**src/rtl/cpu_pkg.sv**
```systemverilog
// Shared CPU definitions: default bus widths and the program loader state encoding.
package cpu_pkg;

   localparam int CPU_DATA_W = 16;
   localparam int CPU_ADDR_W = 16;

   typedef enum logic [2:0] {
      LD_IDLE,
      LD_LEN,
      LD_LOAD,
      LD_VERIFY,
      LD_CHECK,
      LD_DONE,
      LD_ERR
   } ld_state_t;

endpackage

```
**src/rtl/ld_rd_pipe.sv**
```systemverilog
// Read-return tracker: a RD_LAT-deep shift of read strobes that marks the
// cycle in which mem_rdata belongs to an issued verify read.
module ld_rd_pipe #(
   parameter int RD_LAT = 1
) (
   input  logic clk,
   input  logic rst_n,
   input  logic flush,
   input  logic issue,
   output logic ret_valid
);

   logic vld_reg [RD_LAT];

   generate
      for (genvar gi = 0; gi < RD_LAT; gi++) begin : g_stage
         if (gi == 0) begin : g_first
            // First stage captures the strobe of the read issued this cycle.
            always_ff @(posedge clk or negedge rst_n) begin
               if (!rst_n)     vld_reg[gi] <= 1'b0;
               else if (flush) vld_reg[gi] <= 1'b0;
               else            vld_reg[gi] <= issue;
            end
         end else begin : g_next
            // Later stages age the strobe by one memory cycle each.
            always_ff @(posedge clk or negedge rst_n) begin
               if (!rst_n)     vld_reg[gi] <= 1'b0;
               else if (flush) vld_reg[gi] <= 1'b0;
               else            vld_reg[gi] <= vld_reg[gi-1];
            end
         end
      end
   endgenerate

   assign ret_valid = vld_reg[RD_LAT-1];

endmodule

```
**src/rtl/prog_mem_loader.sv**
```systemverilog
// Stream-driven program memory loader: header (base, count) then payload,
// optional readback checksum, then releases the CPU with a start pulse.
module prog_mem_loader
   import cpu_pkg::*;
#(
   parameter int DATA_W = CPU_DATA_W,
   parameter int ADDR_W = CPU_ADDR_W,
   parameter int RD_LAT = 1,
   parameter int VERIFY = 1
) (
   input  logic              clk,
   input  logic              rst_n,
   input  logic              abort,
   input  logic              in_valid,
   input  logic [DATA_W-1:0] in_data,
   output logic              in_ready,
   output logic              mem_we,
   output logic              mem_re,
   output logic [ADDR_W-1:0] mem_addr,
   output logic [DATA_W-1:0] mem_wdata,
   input  logic [DATA_W-1:0] mem_rdata,
   output logic              cpu_hold,
   output logic              start,
   output logic              busy,
   output logic              done,
   output logic              error,
   output logic [DATA_W-1:0] sum
);

   ld_state_t         state_reg, state_next;
   logic [ADDR_W-1:0] base_reg, base_next;
   logic [DATA_W-1:0] count_reg, count_next;
   logic [DATA_W-1:0] ptr_reg, ptr_next;
   logic [DATA_W-1:0] rptr_reg, rptr_next;
   logic [DATA_W-1:0] rcnt_reg, rcnt_next;
   logic [DATA_W-1:0] sum_reg, sum_next;
   logic [DATA_W-1:0] rsum_reg, rsum_next;
   logic              done_reg, done_next;
   logic              error_reg, error_next;
   logic              cpu_hold_reg, cpu_hold_next;
   logic              start_reg, start_next;
   logic              mem_we_reg, mem_we_next;
   logic              mem_re_reg, mem_re_next;
   logic [ADDR_W-1:0] mem_addr_reg, mem_addr_next;
   logic [DATA_W-1:0] mem_wdata_reg, mem_wdata_next;
   logic              accept;
   logic              rd_ret;

   // Stream is stalled only while memory is being read back and compared.
   assign in_ready = (state_reg != LD_VERIFY) && (state_reg != LD_CHECK);
   assign accept   = in_valid && in_ready;

   ld_rd_pipe #(
      .RD_LAT(RD_LAT)
   ) u_rd_pipe (
      .clk      (clk),
      .rst_n    (rst_n),
      .flush    (abort),
      .issue    (mem_re_reg),
      .ret_valid(rd_ret)
   );

   // State and datapath registers.
   always_ff @(posedge clk or negedge rst_n) begin
      if (!rst_n) begin
         state_reg     <= LD_IDLE;
         base_reg      <= '0;
         count_reg     <= '0;
         ptr_reg       <= '0;
         rptr_reg      <= '0;
         rcnt_reg      <= '0;
         sum_reg       <= '0;
         rsum_reg      <= '0;
         done_reg      <= 1'b0;
         error_reg     <= 1'b0;
         cpu_hold_reg  <= 1'b0;
         start_reg     <= 1'b0;
         mem_we_reg    <= 1'b0;
         mem_re_reg    <= 1'b0;
         mem_addr_reg  <= '0;
         mem_wdata_reg <= '0;
      end else begin
         state_reg     <= state_next;
         base_reg      <= base_next;
         count_reg     <= count_next;
         ptr_reg       <= ptr_next;
         rptr_reg      <= rptr_next;
         rcnt_reg      <= rcnt_next;
         sum_reg       <= sum_next;
         rsum_reg      <= rsum_next;
         done_reg      <= done_next;
         error_reg     <= error_next;
         cpu_hold_reg  <= cpu_hold_next;
         start_reg     <= start_next;
         mem_we_reg    <= mem_we_next;
         mem_re_reg    <= mem_re_next;
         mem_addr_reg  <= mem_addr_next;
         mem_wdata_reg <= mem_wdata_next;
      end
   end

   // Next-state logic; strobes and start default low so each lasts one cycle.
   always_comb begin
      state_next     = state_reg;
      base_next      = base_reg;
      count_next     = count_reg;
      ptr_next       = ptr_reg;
      rptr_next      = rptr_reg;
      rcnt_next      = rcnt_reg;
      sum_next       = sum_reg;
      rsum_next      = rsum_reg;
      done_next      = done_reg;
      error_next     = error_reg;
      cpu_hold_next  = cpu_hold_reg;
      start_next     = 1'b0;
      mem_we_next    = 1'b0;
      mem_re_next    = 1'b0;
      mem_addr_next  = mem_addr_reg;
      mem_wdata_next = mem_wdata_reg;

      if (abort) begin
         state_next    = LD_IDLE;
         cpu_hold_next = 1'b0;
      end else begin
         case (state_reg)
            LD_IDLE, LD_DONE, LD_ERR: begin
               if (accept) begin
                  base_next     = in_data[ADDR_W-1:0];
                  done_next     = 1'b0;
                  error_next    = 1'b0;
                  sum_next      = '0;
                  cpu_hold_next = 1'b1;
                  state_next    = LD_LEN;
               end
            end
            LD_LEN: begin
               if (accept) begin
                  count_next = in_data;
                  ptr_next   = '0;
                  if (in_data == '0) begin
                     state_next    = LD_DONE;
                     done_next     = 1'b1;
                     cpu_hold_next = 1'b0;
                     start_next    = 1'b1;
                  end else begin
                     state_next = LD_LOAD;
                  end
               end
            end
            LD_LOAD: begin
               if (accept) begin
                  mem_we_next    = 1'b1;
                  mem_addr_next  = base_reg + ptr_reg[ADDR_W-1:0];
                  mem_wdata_next = in_data;
                  sum_next       = sum_reg + in_data;
                  ptr_next       = ptr_reg + 1'b1;
                  if (ptr_reg == count_reg - 1'b1) begin
                     if (VERIFY != 0) begin
                        state_next = LD_VERIFY;
                        rptr_next  = '0;
                        rcnt_next  = '0;
                        rsum_next  = '0;
                     end else begin
                        state_next    = LD_DONE;
                        done_next     = 1'b1;
                        cpu_hold_next = 1'b0;
                        start_next    = 1'b1;
                     end
                  end
               end
            end
            LD_VERIFY: begin
               // Issue side: one read per cycle until count reads are out.
               if (rptr_reg != count_reg) begin
                  mem_re_next   = 1'b1;
                  mem_addr_next = base_reg + rptr_reg[ADDR_W-1:0];
                  rptr_next     = rptr_reg + 1'b1;
               end
               // Return side: accumulate tagged data, leave on the last one.
               if (rd_ret) begin
                  rsum_next = rsum_reg + mem_rdata;
                  rcnt_next = rcnt_reg + 1'b1;
                  if (rcnt_reg == count_reg - 1'b1) begin
                     state_next = LD_CHECK;
                  end
               end
            end
            LD_CHECK: begin
               if (rsum_reg == sum_reg) begin
                  state_next    = LD_DONE;
                  done_next     = 1'b1;
                  cpu_hold_next = 1'b0;
                  start_next    = 1'b1;
               end else begin
                  state_next = LD_ERR;
                  error_next = 1'b1;
               end
            end
            default: begin
               state_next = LD_IDLE;
            end
         endcase
      end
   end

   assign mem_we    = mem_we_reg;
   assign mem_re    = mem_re_reg;
   assign mem_addr  = mem_addr_reg;
   assign mem_wdata = mem_wdata_reg;
   assign cpu_hold  = cpu_hold_reg;
   assign start     = start_reg;
   assign done      = done_reg;
   assign error     = error_reg;
   assign sum       = sum_reg;
   assign busy      = (state_reg == LD_LEN) || (state_reg == LD_LOAD) ||
                      (state_reg == LD_VERIFY) || (state_reg == LD_CHECK);

endmodule

```
**config.mk**
```make
export PLATFORM = asap7
export DESIGN_NAME = prog_mem_loader
export DESIGN_NICKNAME = d
export VERILOG_FILES = /design/src/rtl/cpu_pkg.sv /design/src/rtl/ld_rd_pipe.sv /design/src/rtl/prog_mem_loader.sv
export SDC_FILE = /design/constraint.sdc
export NUM_CORES = 1
export LEC_CHECK = 0
export CAP_MARGIN = 25
export CORE_MARGIN = 1.5
export CORE_UTILIZATION = 40
export CORNER = TC
export DETAILED_ROUTE_END_ITERATION = 8
export DONT_BUFFER_PORTS = 1
export HOLD_SLACK_MARGIN = 2.0
export PLACE_DENSITY = 0.62
export SYNTH_ARGS = -nofsm -noshare
export SYNTH_HDL_FRONTEND = slang
export SYNTH_HIERARCHICAL = 1
export SYNTH_MINIMUM_KEEP_SIZE = 0
export SYNTH_SLANG_ARGS = --single-unit
```
**constraint.sdc**
```tcl
# times in ps, capacitances in fF
create_clock -name clk -period 620 [get_ports clk]
set_input_delay 62 -clock clk [delete_from_list [all_inputs] [get_ports clk]]
set_output_delay 62 -clock clk [all_outputs]
set_load 0.5 [all_outputs]
```
==> results of run 1 <==
synth_stat cells (15+ instances only):
cell and number:
OA211x2 21, OR2x2 36, NOR2x1 55, OR4x1 19, OR3x1 59, BUFx2 63, XNOR2x2 73, DFFASRHQNx1 154
AND3x1 68, AO21x1 150, XOR2x2 48, MAJx2 21, INVx1 130, OA21x2 71, AO22x1 15, OAI21x1 55
AND2x2 62, NAND2x1 53
logic make-up (layout without fill, tap and decap cells):
group	after synthesis	after routing	share of synthesized area
AO/OA/AOI/OAI	366	366	0.232
XOR/XNOR	123	123	0.117
adder cells (fa/ha/maj)	25	25	0.0212
buffers and inverters	202	233	0.0663
flip-flops	154	154	0.347
other	2	154	0.000520
AND/OR/NAND/NOR	387	387	0.215
worst min path at each step:
stage | end | slack (ps) | depth (start not counted)
4_1_cts | base_reg[12] | 2 | 2
3_5_place_dp | done | 58 | 1
6_report | rsum_reg[12] | 8 | 3
5_1_grt | rsum_reg[12] | 3 | 3
2_1_floorplan | base_reg[0] | 41 | 0
3_3_place_gp | done | 58 | 1
where the power goes:
group          switching, W  internal (W)  total, W
logic              0.000428      0.000586   0.00101
registers          0.000212      0.000445  0.000657
clock network      0.000135      0.000129  0.000265
area by class of cell:
cell class / instances / share of cell area
sequential: 154 / 0.316
tie: 154 / 0.0364
timing repair buffer: 69 / 0.0323
clock inverter: 13 / 0.00757
clock buffer: 19 / 0.0190
inverter: 132 / 0.0314
tap: 150 / 0.0237
multi-input combinational: 901 / 0.534
metrics by stage:
step	setup WS, ps	hold slack, ps	power [W]	instances
global route	62.0	2.57	0.00201	1592
finish	76.0	7.52	0.00194	1592
CTS	78.1	2.22	0.00193	1582
floorplan	105	40.8	0.00154	1411
global placement	84.9	58.1	0.00163	1498
detailed placement	84.4	58.2	0.00164	1498
tightest hold or removal path, delay by kind of cell:
kind	cells	cell delay [ps]
xor+xnor	1	25
buf+inv	1	15
compound gates	1	9
metal layers:
layer | wire length [µm] | share of wire | GRT usage | vias up
M7 | 0 | 0 | 0 | -
M6 | 0 | 0 | 0 | 0
M5 | 96 | 0.023 | 0.0167 | 0
M4 | 483 | 0.11 | 0.0360 | 85
M3 | 2100 | 0.49 | 0.182 | 760
M2 | 1580 | 0.37 | 0.209 | 7033
M1 | - | - | - | 4482
repair_timing:
| item | in CTS | in global routing |
|---|---|---|
| endpoints found under the hold margin | 222 | 26 |
| setup buffers | 0 | 0 |
| hold buffers | 52 | 8 |
| endpoints found under the setup margin | 0 | 0 |
==> summary.md, run 1 <==
| Metric | Value |
|---|---|
| Mapped Area | `168 µm²` |
| R2R Setup Slk | `76 ps` |
| Drt wl/cell | `2.68 µm` |
| CTS Sinks | `154` |
| Synth unique cells | `45` |
| R2R cell count | `14` |
| Avg Vias per Cell | `7.76` |
| Vias in the first global route | `10600` |
| Worst Hold Class | `in -> reg` |
| Register Area | `58.4 µm²` |
| Initial DRC count | `271` |
| Min cycle time layout | `544 ps` |
| Starting density of the core | `0.406` |
| Max incr delay on CP | `80 ps` |
| Chip width | `23.5 µm` |
| R2R Path End | `sum[14]` |
| Leakage | `133 nW` |
| Final Hold Vio Count | `0` |
| Required @ worst endpoint | `691 ps` |
| Footprint of the multi-input gates | `98.7 µm²` |
| Worst VDD drop | `3030 µV` |
| Fmax | `1.84 GHz` |
| Avg Inst Size Synth | `0.134 µm²` |
| Post-detail-place hpwl | `3.02 mm` |
| Worst setup path start | `sum[1]` |
| Area leader, netlist | `DFFASRHQNx1` |
| H-tree level count | `4` |
| Area grow syn2layout | `9.83%` |
| GRT Total Usage | `0.0909` |
| Crit-path most repeated cell | `MAJx2` |
| Ports | `92` |
| First-pass GRT wire length | `6.30 mm` |
| Final number of setup-violating endpoints | `0` |
| Family with the most delay on the worst path | `compound AO/OA/AOI/OAI gates` |
| Port-buffer cells | `0` |
| Post-layout nets | `1469` |
| Synth area leaders | `DFFASRHQNx1 (35%), AO21x1 (7.8%), XNOR2x2 (7.0%), XOR2x2 (4.6%), OA21x2 (4.3%)` |
| Crit-path cells | `OA222x2 -> AOI211x1 -> FAx1 -> INVx1 -> MAJx2 -> AO221x1 -> AO222x2 -> OA211x2 -> OA21x2 -> OR4x1 -> MAJx2 -> XOR2x2 -> AND3x1 -> AO21x1` |
| CP Capture Type | `register` |
| Yosys warnings | `33` |
| Maximum clock insertion buffer count | `2` |
| Fraction of registers with async set or reset after synthesis | `1.00` |
| Max-Cap Viols | `0` |
| Vias | `12400` |
| Worst Path Arrival | `615 ps` |
| Die height | `23.5 µm` |
| Crit path launch type | `register` |
| CTS tree | `built` |
| Num CTS Buffers | `17` |
| Dpl cell area | `175 µm²` |
| Commonest non-fill, non-tap cells in the layout | `DFFASRHQNx1 (154), TIEHIx1 (154), AO21x1 (150), INVx1 (130), XNOR2x2 (73)` |
| Fin crit share | `0.877` |
| Share of layout cells above drive strength 1 | `0.315` |
| Fin. max-slew vios | `0` |
| Clock latency on the worst-skew pair | `91 ps` |
| PD cells | `10500 mW/mm²` |
| Main synth FF type | `DFFASRHQNx1` |
| Total gr overflow | `0` |
| Worst slew pin tran | `252 ps` |
| Worst setup path end | `sum[14]` |
| Max_slew headroom | `0.214` |
| Status | `finished clean` |
| Worst-path maximum fanout | `5` |
| Core Area | `414 µm²` |
| Clock Tree Root | `BUFx4` |
| Worst hold start | `mem_rdata[12]` |
| Final TNS setup | `0 ps` |
| Largest net degree at the start of global routing | `155` |
| Row cnt | `75` |
| Sequential share of the synthesized area | `0.347` |
| DRC errors left | `0` |
| Slowest CP cell | `DFFASRHQNx1` |
| Filler cells | `2090` |
| Levels on crit path | `14` |
| RD Place Congestion | `0.584` |
| FF+latch count, synth | `154` |
| WP buf/inv | `1` |
| Unrepaired setup endpoints after global routing | `false` |
| Finished Cell Area | `185 µm²` |
| Final wirelength | `4.26 mm` |
| Antenna cells | `0` |
| Top-area cell type share of the netlist area | `0.347` |
| Synth Instances | `1259` |
| Clock transition at path regs | `18 ps` |
| TritonRoute pass-1 iters | `4` |
| Reg-to-Reg Start | `sum[1]` |
| Crit path kind | `reg -> reg` |
| Die Area | `553 µm²` |
| Finished Core Util | `0.446` |
| Worst Skew | `6.51 ps` |
| Final ANT Viol Nets | `0` |
(Power assumes the default switching activity.)
==> run 2, diff against run 1 <==
--- a/config.mk
+++ b/config.mk
@@ -12,7 +12,8 @@
 export DETAILED_ROUTE_END_ITERATION = 8
 export DONT_BUFFER_PORTS = 1
 export HOLD_SLACK_MARGIN = 2.0
-export PLACE_DENSITY = 0.62
+export MAX_ROUTING_LAYER = M5
+export PLACE_DENSITY = 0.64
 export SYNTH_ARGS = -nofsm -noshare
 export SYNTH_HDL_FRONTEND = slang
 export SYNTH_HIERARCHICAL = 1
==> constraint.sdc (replaced) <==
# times in ps, capacitances in fF
create_clock -name clk -period 494 [get_ports clk]
set_input_delay 49.4 -clock clk [delete_from_list [all_inputs] [get_ports clk]]
set_output_delay 49.4 -clock clk [all_outputs]
set_load 0.5 [all_outputs]
==> run 2 against run 1 <==
- the run now ends with negative setup slack unresolved
- count of clock-buffer cells in the layout up 1
- total power rose by 30%
- maximum frequency rose by 8.8%
- flip-flop and latch count did not move
- non-clock buffer count increased by 76
- hold slack got worse by 0.69 ps
- cell area is 3.5% higher
- core utilization increased by 1.6 points
- combinational power up 39%
- largest power group unchanged
==> summary.md, run 2 (synthesized netlist as in run 1, its figures left out) <==
| Metric | Value |
|---|---|
| P_sw | `0.000983 W` |
| Footprint of the multi-input gates | `98.7 µm²` |
| Switching power share of the total | `0.391` |
| CP Capture Type | `register` |
| Register Area | `58.4 µm²` |
| Worst slew pin tran | `302 ps` |
| TritonRoute pass-1 iters | `5` |
| R2R Setup Slk | `-6 ps` |
| Port-buffer cells | `0` |
| Ports | `92` |
| Crit path kind | `reg -> reg` |
| Clock power frac | `0.137` |
| Max_slew headroom | `0.0567` |
| Vias | `12800` |
| Failing checks | `negative setup slack` |
| Area grow syn2layout | `13.7%` |
| Worst-path maximum fanout | `4` |
| Num CTS Buffers | `17` |
| Sequential Power Share | `0.305` |
| First-pass GRT wire length | `6.31 mm` |
| Fin crit share | `1.01` |
| Unrepaired setup endpoints after global routing | `true` |
| Combinational Power Share | `0.557` |
| Worst Hold Class | `in -> reg` |
| Int Pwr | `0.00153 W` |
| Drt wl/cell | `2.56 µm` |
| Die Area | `553 µm²` |
| Antenna cells | `0` |
| Clock Tree Root | `BUFx4` |
| Fin. max-slew vios | `0` |
| Filler cells | `2109` |
| Max-Cap Viols | `0` |
| Avg Vias per Cell | `7.69` |
| Vias in the first global route | `10800` |
| Required @ worst endpoint | `565 ps` |
| Total gr overflow | `0` |
| Final wirelength | `4.27 mm` |
| Final Non-Filler Cells | `1668` |
| Row cnt | `75` |
| Largest net degree at the start of global routing | `155` |
| Crit path launch type | `register` |
| Core Area | `414 µm²` |
| Initial DRC count | `355` |
| CTS tree | `built` |
| Post-layout nets | `1545` |
| Status | `finished, violations left` |
| Fmax | `2.00 GHz` |
| Dpl cells | `1544` |
| PD cells | `13100 mW/mm²` |
| Post-detail-place hpwl | `3.01 mm` |
| RD Place Congestion | `0.675` |
| Min cycle time layout | `500 ps` |
| Final number of setup-violating endpoints | `1` |
| Final Hold Vio Count | `0` |
| GRT Total Usage | `0.119` |
| Maximum clock insertion buffer count | `2` |
| Share of layout cells above drive strength 1 | `0.350` |
| Die height | `23.5 µm` |
| Final ANT Viol Nets | `0` |
| Chip width | `23.5 µm` |
| Final TNS setup | `-5.97 ps` |
| Worst Path Arrival | `571 ps` |
| Starting density of the core | `0.406` |
| Finished Core Util | `0.462` |
| CTS Sinks | `154` |
| PnR worst setup slack | `-5.97 ps` |
| H-tree level count | `4` |
| Commonest non-fill, non-tap cells in the layout | `DFFASRHQNx1 (154), TIEHIx1 (154), AO21x1 (150), INVx1 (130), BUFx2 (89)` |
| Clock transition at path regs | `19 ps` |
| Worst VDD drop | `3890 µV` |
| Clock latency on the worst-skew pair | `92 ps` |
| DRC errors left | `0` |
| Worst Skew | `9.09 ps` |
| Leakage | `141 nW` |
[run 2: timing repair]
item	CTS	global route
setup buffers	2	0
pin swaps	4	5
hold buffers	78	12
endpoints found under the setup margin	1	2
hold endpoints to repair	236	12
[run 2: final cells by class]
cell class                 instances  share of cell area
multi-input combinational        901               0.516
sequential                       154               0.305
timing repair buffer             145              0.0600
tie                              154              0.0352
inverter                         132              0.0303
tap                              150              0.0229
clock buffer                      20              0.0205
clock inverter                    12             0.00991
[run 2: worst max-delay path, stage by stage (launching register included)]
cell and delay (ps):
DFFASRHQNx1 68, OA222x2 40, AOI211x1 16, FAx1 35, INVx1 16, MAJx2 31, AO221x1 32, AO222x2 41
OA211x2 37, OA21x2 19, OR4x1 37, MAJx2 30, XOR2x2 35, AND3x1 24, AO21x1 16
[run 2: path summary, 6_finish.rpt]
check,endpoint,cells past startpoint,from
setup reg to reg,sum[14],14,sum[2]
setup / recovery,sum[14],14,sum[2]
hold / removal,ptr_reg[4],4,abort
max in group asynchronous,mem_wdata[13],3,rst_n
hold reg to reg,done,1,done
min in group asynchronous,rptr_reg[12],3,rst_n
[run 2: metal layers]
metal / global-route usage / vias up / wire, µm
M4: 0.0355 / 98 / 503
M1: - / 4636 / -
M5: 0.0183 / 0 / 108
M7: - / - / 0
M6: - / 0 / 0
M3: 0.183 / 864 / 2090
M2: 0.209 / 7229 / 1580
[run 2: power by group through the flow]
stage	clock network, W	registers (W)	logic (W)
5_1_grt	0.000361	0.000781	0.00146
3_3_place_gp	0	0.000771	0.00133
4_1_cts	0.000349	0.000766	0.00140
6_report	0.000346	0.000768	0.00140
2_1_floorplan	0	0.000708	0.00122
3_5_place_dp	0	0.000773	0.00134
[run 2: metrics by stage]
step	power [W]	setup WS (ps)	cell area (µm²)	hold slack (ps)
after detailed placement	0.00211	-3.69	179	48.4
final	0.00251	-5.97	191	6.83
after global placement	0.00210	0.949	179	48.9
after global routing	0.00261	-16.8	191	2.12
after floorplan	0.00193	-20.6	175	28.2
after CTS	0.00251	-8.09	190	2.11
